**src/rtl/mmio_router.sv**
```systemverilog
// mmio_router: canonical check plus base/mask window decode, one outstanding MMIO transaction.
// Optional slave timeout is compiled in when MMIO_ROUTER_TIMEOUT_EN is defined.
module mmio_router #(
    parameter int NUM_SLAVES = 4,
    parameter logic [NUM_SLAVES*47-1:0] SLAVE_BASE = {47'h4000_0000_8000, 47'h4000_0000_4000,
                                                      47'h4000_0004_0000, 47'h4000_0000_0000},
    parameter logic [NUM_SLAVES*47-1:0] SLAVE_MASK = {47'h7FFF_FFFF_C000, 47'h7FFF_FFFF_C000,
                                                      47'h7FFF_FFFC_0000, 47'h4000_0000_0000},
    parameter int TIMEOUT = 255
) (
    input  logic                       clk,
    input  logic                       rst_n,
    input  logic                       m_req_valid,
    output logic                       m_req_ready,
    input  logic [63:0]                m_addr,
    input  logic                       m_we,
    input  logic [63:0]                m_wdata,
    input  logic [7:0]                 m_be,
    output logic                       m_resp_valid,
    output logic [63:0]                m_rdata,
    output logic                       m_err,
    output logic [NUM_SLAVES-1:0]      s_req_valid,
    input  logic [NUM_SLAVES-1:0]      s_req_ready,
    output logic [63:0]                s_addr,
    output logic                       s_we,
    output logic [63:0]                s_wdata,
    output logic [7:0]                 s_be,
    input  logic [NUM_SLAVES-1:0]      s_resp_valid,
    input  logic [NUM_SLAVES*64-1:0]   s_rdata
);

    if (NUM_SLAVES < 1 || NUM_SLAVES > 16 || TIMEOUT < 2 || TIMEOUT > 65535) begin : g_badParams
        $error("mmio_router: parameter out of range");
    end

    typedef enum logic [1:0] {IDLE, REQ, RESP, DONE} state_t;

    state_t                 r_state;
    logic [NUM_SLAVES-1:0]  r_sel;

    logic                   w_canon;
    logic [NUM_SLAVES-1:0]  w_hit;
    logic [NUM_SLAVES-1:0]  w_selOh;
    logic                   w_miss;
    logic                   w_reqAck;
    logic                   w_respHit;
    logic                   w_expire;
    logic [63:0]            w_rdataSel;

    assign w_canon = (&m_addr[63:47]) | ~(|m_addr[63:47]);

    always_comb begin
        w_hit = '0;
        for (int i = 0; i < NUM_SLAVES; i++) begin
            w_hit[i] = ((m_addr[46:0] & SLAVE_MASK[i*47 +: 47]) ==
                        (SLAVE_BASE[i*47 +: 47] & SLAVE_MASK[i*47 +: 47]));
        end
    end

    // Isolate the lowest set bit so the lowest-index window wins on overlap.
    assign w_selOh   = w_hit & (~w_hit + NUM_SLAVES'(1));
    assign w_miss    = ~w_canon | ~(|w_hit);
    assign w_reqAck  = |(s_req_ready & r_sel);
    assign w_respHit = |(s_resp_valid & r_sel);

    always_comb begin
        w_rdataSel = '0;
        for (int i = 0; i < NUM_SLAVES; i++) begin
            if (r_sel[i]) w_rdataSel = w_rdataSel | s_rdata[i*64 +: 64];
        end
    end

`ifdef MMIO_ROUTER_TIMEOUT_EN
    localparam logic [15:0] TO_LAST = 16'(TIMEOUT - 1);
    logic [15:0] r_cnt;

    // Held at zero outside REQ/RESP, so each transaction starts counting from 0.
    always_ff @(posedge clk or negedge rst_n) begin
        if (!rst_n) begin
            r_cnt <= '0;
        end else if (r_state == REQ || r_state == RESP) begin
            r_cnt <= r_cnt + 16'd1;
        end else begin
            r_cnt <= '0;
        end
    end

    assign w_expire = (r_cnt == TO_LAST);
`else
    assign w_expire = 1'b0;
`endif

    always_ff @(posedge clk or negedge rst_n) begin
        if (!rst_n) begin
            r_state      <= IDLE;
            r_sel        <= '0;
            m_req_ready  <= 1'b1;
            m_resp_valid <= 1'b0;
            m_rdata      <= '0;
            m_err        <= 1'b0;
            s_req_valid  <= '0;
            s_addr       <= '0;
            s_we         <= 1'b0;
            s_wdata      <= '0;
            s_be         <= '0;
        end else begin
            case (r_state)
                IDLE: begin
                    if (m_req_valid) begin
                        s_addr      <= m_addr;
                        s_we        <= m_we;
                        s_wdata     <= m_wdata;
                        s_be        <= m_be;
                        m_req_ready <= 1'b0;
                        if (w_miss) begin
                            r_sel        <= '0;
                            m_rdata      <= '0;
                            m_err        <= 1'b1;
                            m_resp_valid <= 1'b1;
                            r_state      <= DONE;
                        end else begin
                            r_sel       <= w_selOh;
                            s_req_valid <= w_selOh;
                            r_state     <= REQ;
                        end
                    end
                end
                REQ: begin
                    if (w_expire) begin
                        s_req_valid  <= '0;
                        m_rdata      <= '0;
                        m_err        <= 1'b1;
                        m_resp_valid <= 1'b1;
                        r_state      <= DONE;
                    end else if (w_reqAck) begin
                        s_req_valid <= '0;
                        r_state     <= RESP;
                    end
                end
                // A response in the expiry cycle takes priority over the timeout.
                RESP: begin
                    if (w_respHit) begin
                        m_rdata      <= w_rdataSel;
                        m_err        <= 1'b0;
                        m_resp_valid <= 1'b1;
                        r_state      <= DONE;
                    end else if (w_expire) begin
                        m_rdata      <= '0;
                        m_err        <= 1'b1;
                        m_resp_valid <= 1'b1;
                        r_state      <= DONE;
                    end
                end
                DONE: begin
                    m_resp_valid <= 1'b0;
                    m_req_ready  <= 1'b1;
                    r_state      <= IDLE;
                end
                default: begin
                    r_state <= IDLE;
                end
            endcase
        end
    end

endmodule

```
**config.mk**
```make
export PLATFORM = ihp-sg13g2
export DESIGN_NAME = mmio_router
export DESIGN_NICKNAME = d
export VERILOG_FILES = /design/src/rtl/mmio_router.sv
export SDC_FILE = /design/constraint.sdc
export NUM_CORES = 1
export LEC_CHECK = 0
export BUFFER_PORTS_ARGS = -buffer_cell sg13g2_buf_2
export CORE_MARGIN = 20
export CORE_UTILIZATION = 39
export CTS_CLUSTER_SIZE = 7
export DETAILED_ROUTE_END_ITERATION = 12
export GPL_TIMING_DRIVEN = 0
export PLACE_DENSITY = 0.78
export SLEW_MARGIN = 40
export SYNTH_ARGS = -nofsm -noshare
export SYNTH_HDL_FRONTEND = slang
export SYNTH_SLANG_ARGS = --single-unit
```
**constraint.sdc**
```tcl
create_clock -name clk -period 1.4 [get_ports clk]
set_input_delay 0.35 -clock clk [delete_from_list [all_inputs] [get_ports clk]]
set_output_delay 0.35 -clock clk [all_outputs]
set_load 0.03 [all_outputs]
```
==> results of run 1 <==
==> final cells by class <==
cell class,instances,share of cell area (%)
Sequential cell,208,47.7
Timing Repair Buffer,480,21.5
Multi-Input combinational cell,307,20.2
Clock buffer,41,7.78
Buffer,36,2.67
Tie cell,3,0.102
Inverter,3,0.0764
Clock inverter,1,0.0339
==> repair_timing <==
action | in CTS | in global routing
gates resized for setup | 35 | 32
endpoints found under the setup margin | 188 | 162
setup buffers | 4 | 0
pin swaps | 7 | 8
cloned | 0 | 0
==> report_power, final <==
| group | internal, mW | total [mW] | switching (mW) |
|---|---|---|---|
| Sequential | 10.8 | 11.5 | 0.678 |
| Combinational | 2.78 | 6.14 | 3.36 |
| Clock | 3.79 | 5.59 | 1.80 |
==> metal layers <==
metal / wire [um] / GRT usage (%) / vias up
Metal4: 581 / 0.157 / 0
Metal3: 20000 / 16.0 / 67
Metal5: 0 / 0 / -
Metal2: 19100 / 19.7 / 2842
Metal1: - / - / 3141
==> synth_stat cells, types with 2 or more instances <==
master and number:
nand2_1 7, o21ai_1 7, buf_1 13, buf_2 12, and2_1 67, buf_16 6, nand2b_1 4, dfrbpq_1 208
nor2_1 2, nor4_2 3, mux2_1 136, a21o_1 64, inv_1 3, buf_4 5, a22oi_1 3, nand4_1 4
a21oi_1 2
==> worst max path at each step <==
stage,endpoint,slack (ns),cells after the start
final,m_rdata[12],0.07,10
after global routing,m_rdata[12],-0.01,10
after CTS,m_rdata[12],0.0006,11
after detailed placement,m_rdata[44],-0.82,11
after global placement,s_wdata[36],-1.70,1
after floorplan,m_rdata[0],0.1,8
==> logic make-up after synthesis <==
logic type,count (synthesis),synth area share [%]
muxes,137,16.5
other,1,0.0481
DFF,208,67.5
AOI/OAI and AO/OA,76,6.14
and+or+nand+nor,94,5.97
buffers and inverters,40,3.89
==> layout by cell type (no fill, tap or decap) <==
| master | netlist | routed |
|---|---|---|
| a21o_1 | 64 | 64 |
| a21oi_1 | 2 | 2 |
| a22oi_1 | 3 | 3 |
| and2_1 | 67 | 67 |
| and3_1 | 1 | 1 |
| and4_1 | 1 | 1 |
| buf_1 | 13 | 48 |
| buf_16 | 6 | 41 |
| buf_2 | 12 | 431 |
| buf_4 | 5 | 18 |
| buf_8 | 1 | 19 |
| dfrbpq_1 | 208 | 208 |
| inv_1 | 3 | 3 |
| inv_2 | 0 | 1 |
| mux2_1 | 136 | 136 |
| mux2_2 | 1 | 1 |
| nand2_1 | 7 | 6 |
| nand2_2 | 0 | 1 |
| nand2b_1 | 4 | 4 |
| nand3_1 | 1 | 1 |
| nand4_1 | 4 | 4 |
| nor2_1 | 2 | 2 |
| nor2_2 | 1 | 1 |
| nor2b_1 | 1 | 1 |
| nor3_2 | 1 | 1 |
| nor4_1 | 1 | 1 |
| nor4_2 | 3 | 3 |
| o21ai_1 | 7 | 7 |
| tielo | 1 | 3 |
==> state kept, by name, summed over array words and instances (netlist names) <==
register	cells
r_sel	1
s_wdata	64
s_req_valid	1
s_addr	64
m_rdata	64
m_resp_valid	1
m_err	1
s_be	8
s_we	1
m_req_ready	1
r_state	2
==> worst register-to-register path, stage by stage, from the launching register on <==
cell	delay, ns
dfrbpq_1	0.17
buf_4	0.09
buf_4	0.10
and4_1	0.15
buf_1	0.09
buf_4	0.10
buf_4	0.11
buf_2	0.10
buf_4	0.11
and2_1	0.10
a21o_1	0.08
==> metrics by stage <==
stage	instances	cell area, um^2
5_1_grt	1079	21400
3_3_place_gp	968	18800
2_1_floorplan	558	15100
3_5_place_dp	1034	19300
6_report	1079	21400
4_1_cts	1079	21200
==> results.py, run 1 <==
metrics = {
    "worst_hold_path": {
        "hp-start": "m_wdata[26]",
        "hold_class": "in2reg",
        "holdPathEnd": "s_wdata[26]",
        "min_path_cells": 2,
    },
    "clocking": {
        "cts_hold_buf": 0,
        "cts_max_path_buffers": 3,
        "path_clk_slew_ns": 0.03,
        "cts_buffers": 39,
        "cts_root_buffer": "buf_8",
        "tritoncts": "done",
        "cts_max_level": 3,
        "clock_latency_ns": 0.29,
        "clock-sinks": 208,
    },
    "setup_path": {
        "ff2ff_setup_slack_ns": 0.07,
        "slowest_stage": "dfrbpq_1",
        "crit_fanout": 8,
        "crit_path_end_kind": "flip-flop",
        "cp_cell_sequence": "buf_4 -> buf_4 -> and4_1 -> buf_1 -> buf_4 -> buf_4 -> buf_2 -> buf_4 -> and2_1 -> a21o_1",
        "r2r_start": "r_state[1]",
        "crit_path_frequent_cell": "buf_4",
        "critPathLaunch": "r_state[1]",
        "worstSetupPathType": "reg2reg",
        "worstRegToRegCells": 10,
        "required_ns": 1.56,
        "r2r_end": "m_rdata[12]",
        "cp-start-kind": "flip-flop",
        "cpPeakStageDelay_ns": 0.17,
        "worst_ep_arrival_time_ns": 1.49,
        "path_buf_inv": 7,
        "crit_family": "buffers and inverters",
    },
    "detailed_routing": {
        "drt-initial-drc-count": 201,
        "wl_um": 39600,
        "avgRoutedWirePerCell_um": 36.7,
        "vias_per_cell": 5.61,
        "ant_nets": 0,
        "remaining_drc_errors": 0,
        "vias": 6050,
        "dr.pass1.iters": 4,
    },
    "sta": {
        "setup_slack_ns": 0.0715,
        "relSlewSlack_pct": 90.4,
        "drv_fanout": 0,
        "fmax_ghz": 0.753,
        "worst_pin_slew_ns": 0.240,
        "setup_viol_count_final": 0,
        "fin_tns_setup_ns": 0,
        "hold_viol": 0,
        "hold_ws_ns": 0.256,
        "fin_crit_ns": 1.33,
        "min_period_over_period_pct": 94.9,
        "skew_ns": 0.00704,
        "slew_viol_final": 0,
    },
    "grt": {
        "grt_pass1_vias": 6820,
        "groute.usage.overall_pct": 8.87,
        "grt_pass1_wl_um": 54900,
        "grt-ovfl-total": 0,
        "grt_max_degree": 9,
        "antenna_found_initial": 0,
    },
    "synth": {
        "synth-seq-cells": 208,
        "synth_top_area_cell": "dfrbpq_1",
        "synth_cell_types": 27,
        "syn_inst": 556,
        "yosysTopAreaCellShare_pct": 67.5,
        "synth_seq_area_share_pct": 67.5,
        "yosys-top-cells-area": "dfrbpq_1 67%, mux2_1 16%, a21o_1 5.4%",
        "synth_area_um2": 15100,
        "syn_area_per_cell_um2": 27.2,
        "synth_top_flop_cell": "dfrbpq_1",
        "ys.warnings.count": 1,
    },
    "finish": {
        "n_fill_cell": 1869,
        "fin_nets": 1482,
        "seq_area_um2": 10200,
        "drive_gt1_share_pct": 47.9,
        "syn2layout_area_growth_pct": 41.6,
        "multi_input_area_um2": 4320,
        "final_util_pct": 56.5,
        "n_antenna_cell": 0,
    },
    "power_and_ir_drop": {
        "power_per_cell_area_nw_per_um2": 1090,
        "p_leak_nw": 1240,
        "ir_drop_mv": 12.3,
        "p_total_mw": 23.2,
    },
    "place": {
        "port_buffers": 410,
        "preCtsSetupSlack_ns": -0.824,
        "hpwl_um": 32200,
        "gpl.final_weighted_congestion": 0.641,
    },
    "die": {
        "die_h_um": 237,
        "dieWidth_um": 237,
        "die_area_um2": 56100,
        "design.core.area_um2": 37800,
        "start_util_pct": 39.9,
        "rows": 51,
        "n_tap_cell": 0,
        "io-pin-count": 612,
    },
    "job": {
        "max_cap_violations": 0,
    },
    "status": {
        "status": "completed",
    },
}
(Power assumes the default switching activity.)
==> run 2, diff against run 1 <==
--- a/config.mk
+++ b/config.mk
@@ -6,12 +6,14 @@
 export NUM_CORES = 1
 export LEC_CHECK = 0
 export BUFFER_PORTS_ARGS = -buffer_cell sg13g2_buf_2
+export CELL_PAD_IN_SITES_DETAIL_PLACEMENT = 0
+export CELL_PAD_IN_SITES_GLOBAL_PLACEMENT = 1
 export CORE_MARGIN = 20
-export CORE_UTILIZATION = 39
+export CORE_UTILIZATION = 31
 export CTS_CLUSTER_SIZE = 7
 export DETAILED_ROUTE_END_ITERATION = 12
 export GPL_TIMING_DRIVEN = 0
-export PLACE_DENSITY = 0.78
+export PLACE_DENSITY_LB_ADDON = 0.1
 export SLEW_MARGIN = 40
 export SYNTH_ARGS = -nofsm -noshare
 export SYNTH_HDL_FRONTEND = slang
==> run 2 against run 1 <==
Net effect:
- die area rose by 21%
- wire length rose by 6.0%
- highest routed layer unchanged
- non-clock buffer count rose by 1
- power fell by 0.41%
- final cell count barely moved
- critical path type is now in2reg
- via count fell by 1.1%
- core utilization fell by 12 points
- global-route usage fell by 0.93 points
- maximum frequency rose by 0.87%
- combinational power fell by 2%
==> results.py, run 2 (same netlist as run 1, synthesis figures left out) <==
metrics = {
    "grt": {
        "grt_pass1_wl_um": 58700,
        "grt_max_degree": 9,
        "antenna_found_initial": 0,
        "grt-ovfl-total": 0,
        "groute.usage.overall_pct": 7.95,
        "grt_pass1_vias": 6966,
    },
    "place": {
        "hpwl_um": 34400,
        "dpl-instance-area_um2": 19300,
        "dp_cells": 1033,
        "port_buffers": 410,
        "gpl.final_weighted_congestion": 0.623,
    },
    "clocking": {
        "cts_root_buffer": "buf_8",
        "cts_max_path_buffers": 3,
        "cts_max_level": 3,
        "clock-sinks": 208,
        "cts_buffers": 39,
        "path_clk_slew_ns": 0.02,
        "clock_latency_ns": 0.29,
        "tritoncts": "done",
    },
    "power_and_ir_drop": {
        "p_clk_share_pct": 24.5,
        "power_per_cell_area_nw_per_um2": 1090,
        "comb_power_share_pct": 26.1,
        "net-switching-power_mw": 5.79,
        "power_frac_seq_pct": 49.5,
        "swShare_pct": 25.0,
        "p_leak_nw": 1810,
        "ir_drop_mv": 10.7,
        "intPower_mw": 17.3,
    },
    "detailed_routing": {
        "vias_per_cell": 5.54,
        "remaining_drc_errors": 0,
        "wl_um": 42000,
        "avgRoutedWirePerCell_um": 38.9,
        "vias": 5984,
        "dr.pass1.iters": 4,
        "ant_nets": 0,
        "drt-initial-drc-count": 143,
    },
    "sta": {
        "worst_pin_slew_ns": 0.270,
        "min_period_over_period_pct": 94.1,
        "hold_viol": 0,
        "drv_fanout": 0,
        "fin_crit_ns": 1.32,
        "setup_viol_count_final": 0,
        "slew_viol_final": 0,
        "fmax_ghz": 0.759,
        "skew_ns": 0.00656,
        "relSlewSlack_pct": 89.2,
    },
    "finish": {
        "fin_nets": 1483,
        "fin_area_um2": 21200,
        "top_regs": "m_rdata: 64 flops, s_addr: 64 flops, s_wdata: 64 flops",
        "fin_cells": 1080,
        "drive_gt1_share_pct": 47.7,
        "mostFrequentLayoutCells": "441 x buf_2, 208 x dfrbpq_1, 136 x mux2_1, 67 x and2_1, 64 x a21o_1",
        "mostFrequentLayoutCell": "buf_2",
        "syn2layout_area_growth_pct": 40.7,
        "n_fill_cell": 2771,
        "n_antenna_cell": 0,
    },
    "setup_path": {
        "crit_fanout": 8,
        "cp-start-kind": "input port",
        "required_ns": 1.57,
        "worst_ep_arrival_time_ns": 1.49,
        "path_buf_inv": 6,
        "crit_path_end_kind": "flip-flop",
        "slowest_stage": "nand4_1",
        "cpPeakStageDelay_ns": 0.15,
        "worstSetupPathType": "in2reg",
        "cp_cell_sequence": "buf_2 -> nand4_1 -> nor3_2 -> a22oi_1 -> buf_4 -> o21ai_1 -> buf_8 -> buf_16 -> buf_16 -> buf_8 -> a21o_1",
        "crit_family": "buffers and inverters",
        "ff2ff_setup_slack_ns": 0.10,
    },
    "worst_hold_path": {
        "hold_class": "in2reg",
    },
    "die": {
        "io-pin-count": 612,
        "start_util_pct": 31.8,
        "die_area_um2": 68000,
        "die_h_um": 261,
        "dieWidth_um": 261,
        "n_tap_cell": 0,
        "rows": 57,
        "design.core.area_um2": 47500,
    },
    "status": {
        "status": "completed",
    },
    "job": {
        "max_cap_violations": 0,
    },
}
[run 2: cell types whose count changed in the layout (fill, tap and decap cells not counted), sizes merged]
cell,change
buf,+1
[run 2: cell type report]
| class | count | area, um^2 | area share [%] |
|---|---|---|---|
| Buffer | 36 | 568 | 2.67 |
| Clock buffer | 41 | 1660 | 7.83 |
| Clock inverter | 1 | 7.26 | 0.0342 |
| Inverter | 3 | 16.3 | 0.0769 |
| Multi-Input combinational cell | 307 | 4320 | 20.3 |
| Sequential cell | 208 | 10200 | 48.0 |
| Tie cell | 3 | 21.8 | 0.102 |
| Timing Repair Buffer | 481 | 4460 | 21.0 |
[run 2: worst reg2reg max path: stages, from the launching register on]
cell and delay, ns:
dfrbpq_1 0.17, buf_4 0.09, buf_4 0.10, nor2_1 0.06, nand2_2 0.05, buf_4 0.11
buf_4 0.13, buf_2 0.11, buf_2 0.16, mux2_1 0.19
[run 2: worst paths after layout]
check,start,to,cells after the start
setup / recovery,m_addr[54],m_rdata[32],11
hold / removal,m_wdata[50],s_wdata[50],2
setup reg to reg,r_state[1],s_addr[1],9
hold reg to reg,s_req_valid[0],s_req_valid[0],2
max in group asynchronous,rst_n,s_wdata[57],5
min in group asynchronous,rst_n,s_addr[21],3
[run 2: routing by layer]
metal / vias up / routed length, um / GRT usage (%)
Metal3: 13 / 22900 / 15.6
Metal2: 2820 / 19000 / 16.2
Metal1: 3151 / - / -
Metal4: 0 / 95 / 0
Metal5: - / 0 / 0
[run 2: power by group through the flow]
stage | combinational, mW | clock [mW] | sequential, mW
final | 6.03 | 5.66 | 11.4
after global routing | 6.39 | 5.99 | 11.6
after CTS | 6.05 | 5.75 | 11.5
after detailed placement | 6.05 | 0 | 11.5
after global placement | 5.93 | 0 | 11.6
after floorplan | 1.78 | 0 | 13.2
[run 2: timing repair]
item                       in CTS  in global routing
hold buffers                    0                  0
resized for setup              31                 22
pin swaps                       1                  7
setup endpoints to repair     189                162
setup buffers                   1                  5
[run 2: metrics by stage]
stage | hold WS, ns | util (%) | worst slack (ns) | power [mW] | TNS, ns
4_1_cts | 0.221 | 44.4 | 0.00193 | 23.3 | 0
2_1_floorplan | 0.290 | - | 0.0965 | 15.0 | 0
5_1_grt | 0.206 | 44.8 | -0.00119 | 24.0 | -0.00197
6_report | 0.254 | 44.8 | 0.0829 | 23.1 | 0
3_5_place_dp | 0.290 | 40.7 | -0.768 | 17.5 | -86.94
3_3_place_gp | 0.278 | 39.7 | -1.94 | 17.5 | -390.99
==> run 3, diff against run 2 <==
--- a/config.mk
+++ b/config.mk
@@ -13,7 +13,7 @@
 export CTS_CLUSTER_SIZE = 7
 export DETAILED_ROUTE_END_ITERATION = 12
 export GPL_TIMING_DRIVEN = 0
-export PLACE_DENSITY_LB_ADDON = 0.1
+export PLACE_DENSITY = 0.81
 export SLEW_MARGIN = 40
 export SYNTH_ARGS = -nofsm -noshare
 export SYNTH_HDL_FRONTEND = slang
==> run 3 against run 2 <==
Net effect:
- register-to-register slack lost 0.02 ns
- worst setup slack got worse by 0.027 ns
- die area did not move
- final area about the same
- critical path type unchanged
==> results.py, run 3 (same netlist as run 1, synthesis figures left out) <==
metrics = {
    "power_and_ir_drop": {
        "comb_power_share_pct": 26.4,
        "intPower_mw": 17.3,
        "power_per_cell_area_nw_per_um2": 1100,
        "swShare_pct": 25.5,
        "p_leak_nw": 1820,
        "p_clk_share_pct": 24.3,
        "power_frac_seq_pct": 49.3,
        "ir_drop_mv": 18.5,
        "net-switching-power_mw": 5.93,
    },
    "die": {
        "start_util_pct": 31.8,
        "dieWidth_um": 261,
        "die_h_um": 261,
        "rows": 57,
        "n_tap_cell": 0,
        "design.core.area_um2": 47500,
        "io-pin-count": 612,
        "die_area_um2": 68000,
    },
    "setup_path": {
        "worstSetupPathType": "in2reg",
        "path_buf_inv": 6,
        "crit_fanout": 8,
        "slowest_stage": "nand4_1",
        "cp_cell_sequence": "buf_2 -> nand4_1 -> nor3_2 -> a22oi_1 -> buf_4 -> o21ai_1 -> buf_8 -> buf_16 -> buf_16 -> buf_8 -> a21o_1",
        "required_ns": 1.57,
        "crit_family": "buffers and inverters",
        "cp-start-kind": "input port",
        "worst_ep_arrival_time_ns": 1.51,
        "cpPeakStageDelay_ns": 0.17,
        "crit_path_end_kind": "flip-flop",
    },
    "finish": {
        "mostFrequentLayoutCell": "buf_2",
        "fin_nets": 1481,
        "seq_area_um2": 10200,
        "drive_gt1_share_pct": 47.6,
        "n_fill_cell": 2733,
        "syn2layout_area_growth_pct": 40.6,
        "top_regs": "m_rdata: 64 flops, s_addr: 64 flops, s_wdata: 64 flops",
        "fin_area_um2": 21200,
        "n_antenna_cell": 0,
        "mostFrequentLayoutCells": "433 x buf_2, 208 x dfrbpq_1, 136 x mux2_1, 67 x and2_1, 64 x a21o_1",
        "multi_input_area_um2": 4320,
        "final_util_pct": 44.7,
    },
    "clocking": {
        "cts_root_buffer": "buf_8",
        "clock_latency_ns": 0.29,
        "clock-sinks": 208,
        "cts_max_level": 3,
        "path_clk_slew_ns": 0.02,
        "cts_hold_buf": 0,
        "tritoncts": "done",
        "cts_max_path_buffers": 3,
        "cts_buffers": 39,
    },
    "sta": {
        "worst_pin_slew_ns": 0.267,
        "min_period_over_period_pct": 96.0,
        "hold_viol": 0,
        "hold_ws_ns": 0.253,
        "slew_viol_final": 0,
        "rsz0062_at_grt": "no",
        "fmax_ghz": 0.744,
        "fin_tns_setup_ns": 0,
        "relSlewSlack_pct": 89.4,
        "setup_viol_count_final": 0,
        "drv_fanout": 0,
        "skew_ns": 0.00569,
        "fin_crit_ns": 1.34,
    },
    "place": {
        "dpl-instance-area_um2": 19300,
        "gpl.final_weighted_congestion": 0.644,
        "port_buffers": 410,
        "hpwl_um": 34300,
    },
    "status": {
        "status": "completed",
    },
    "worst_hold_path": {
        "hold_class": "in2reg",
    },
    "detailed_routing": {
        "vias_per_cell": 5.68,
        "dr.pass1.iters": 4,
        "ant_nets": 0,
        "avgRoutedWirePerCell_um": 38.6,
        "drt-initial-drc-count": 200,
        "vias": 6118,
        "wl_um": 41600,
        "remaining_drc_errors": 0,
    },
    "grt": {
        "grt_pass1_wl_um": 58400,
        "groute.usage.overall_pct": 7.80,
        "grt-ovfl-total": 0,
        "grt_max_degree": 9,
        "grt_pass1_vias": 6967,
        "antenna_found_initial": 0,
    },
    "job": {
        "max_cap_violations": 0,
    },
}
## run 3: cell types whose count changed in the layout (fill, tap and decap cells not counted), sizes merged
cell / before / now
buf: 558 / 556
## run 3: layout make-up
class | instances | area share, %
Sequential cell | 208 | 48.0
Timing Repair Buffer | 479 | 21.0
Multi-Input combinational cell | 307 | 20.3
Clock buffer | 41 | 7.83
Buffer | 36 | 2.67
Tie cell | 3 | 0.103
Inverter | 3 | 0.0769
Clock inverter | 1 | 0.0342
## run 3: final timing paths
check	from	to	slack, ns	cells past startpoint
min in group asynchronous	rst_n	s_wdata[32]	0.59	3
worst min register to register	m_err	m_err	0.28	2
max in group asynchronous	rst_n	m_rdata[5]	0.13	5
worst min-delay path	m_be[0]	s_be[0]	0.25	2
worst max-delay path	m_addr[56]	m_rdata[41]	0.06	11
worst max register to register	r_state[1]	m_rdata[12]	0.08	10
## run 3: power by group through the flow
| stage | Clock (mW) | Combinational (mW) | Sequential, mW |
|---|---|---|---|
| floorplan | 0 | 1.78 | 13.2 |
| global placement | 0 | 5.95 | 11.6 |
| detailed placement | 0 | 6.15 | 11.5 |
| CTS | 5.72 | 6.16 | 11.5 |
| global route | 5.95 | 6.46 | 11.6 |
| finish | 5.65 | 6.16 | 11.5 |
## run 3: what timing repair did
| item | in CTS | in global routing |
|---|---|---|
| gates resized for setup | 39 | 18 |
| setup buffers | 4 | 0 |
| pin swaps | 6 | 7 |
| endpoints found under the setup margin | 202 | 166 |
| cloned | 0 | 0 |
## run 3: through the flow
stage	power, mW	cells	worst slack [ns]
6_report	23.3	1078	0.0559
5_1_grt	24.1	1078	0.00199
4_1_cts	23.4	1078	0.00125
3_5_place_dp	17.6	1033	-0.792
3_3_place_gp	17.5	968	-1.80
2_1_floorplan	15.0	558	0.0965
## run 3: worst reg2reg max path, stage delays in order, from the launching register on
cell      delay (ns)
dfrbpq_1        0.17
buf_4           0.09
buf_4           0.10
and4_1          0.14
buf_1           0.08
buf_4           0.10
buf_4           0.11
buf_1           0.11
buf_4           0.13
and2_1          0.10
a21o_1          0.07
## run 3: per-layer routing
metal   wire (um)  track usage, %
Metal5          0               0
Metal4        212          0.0886
Metal3      22400            15.0
Metal2      19000            16.2
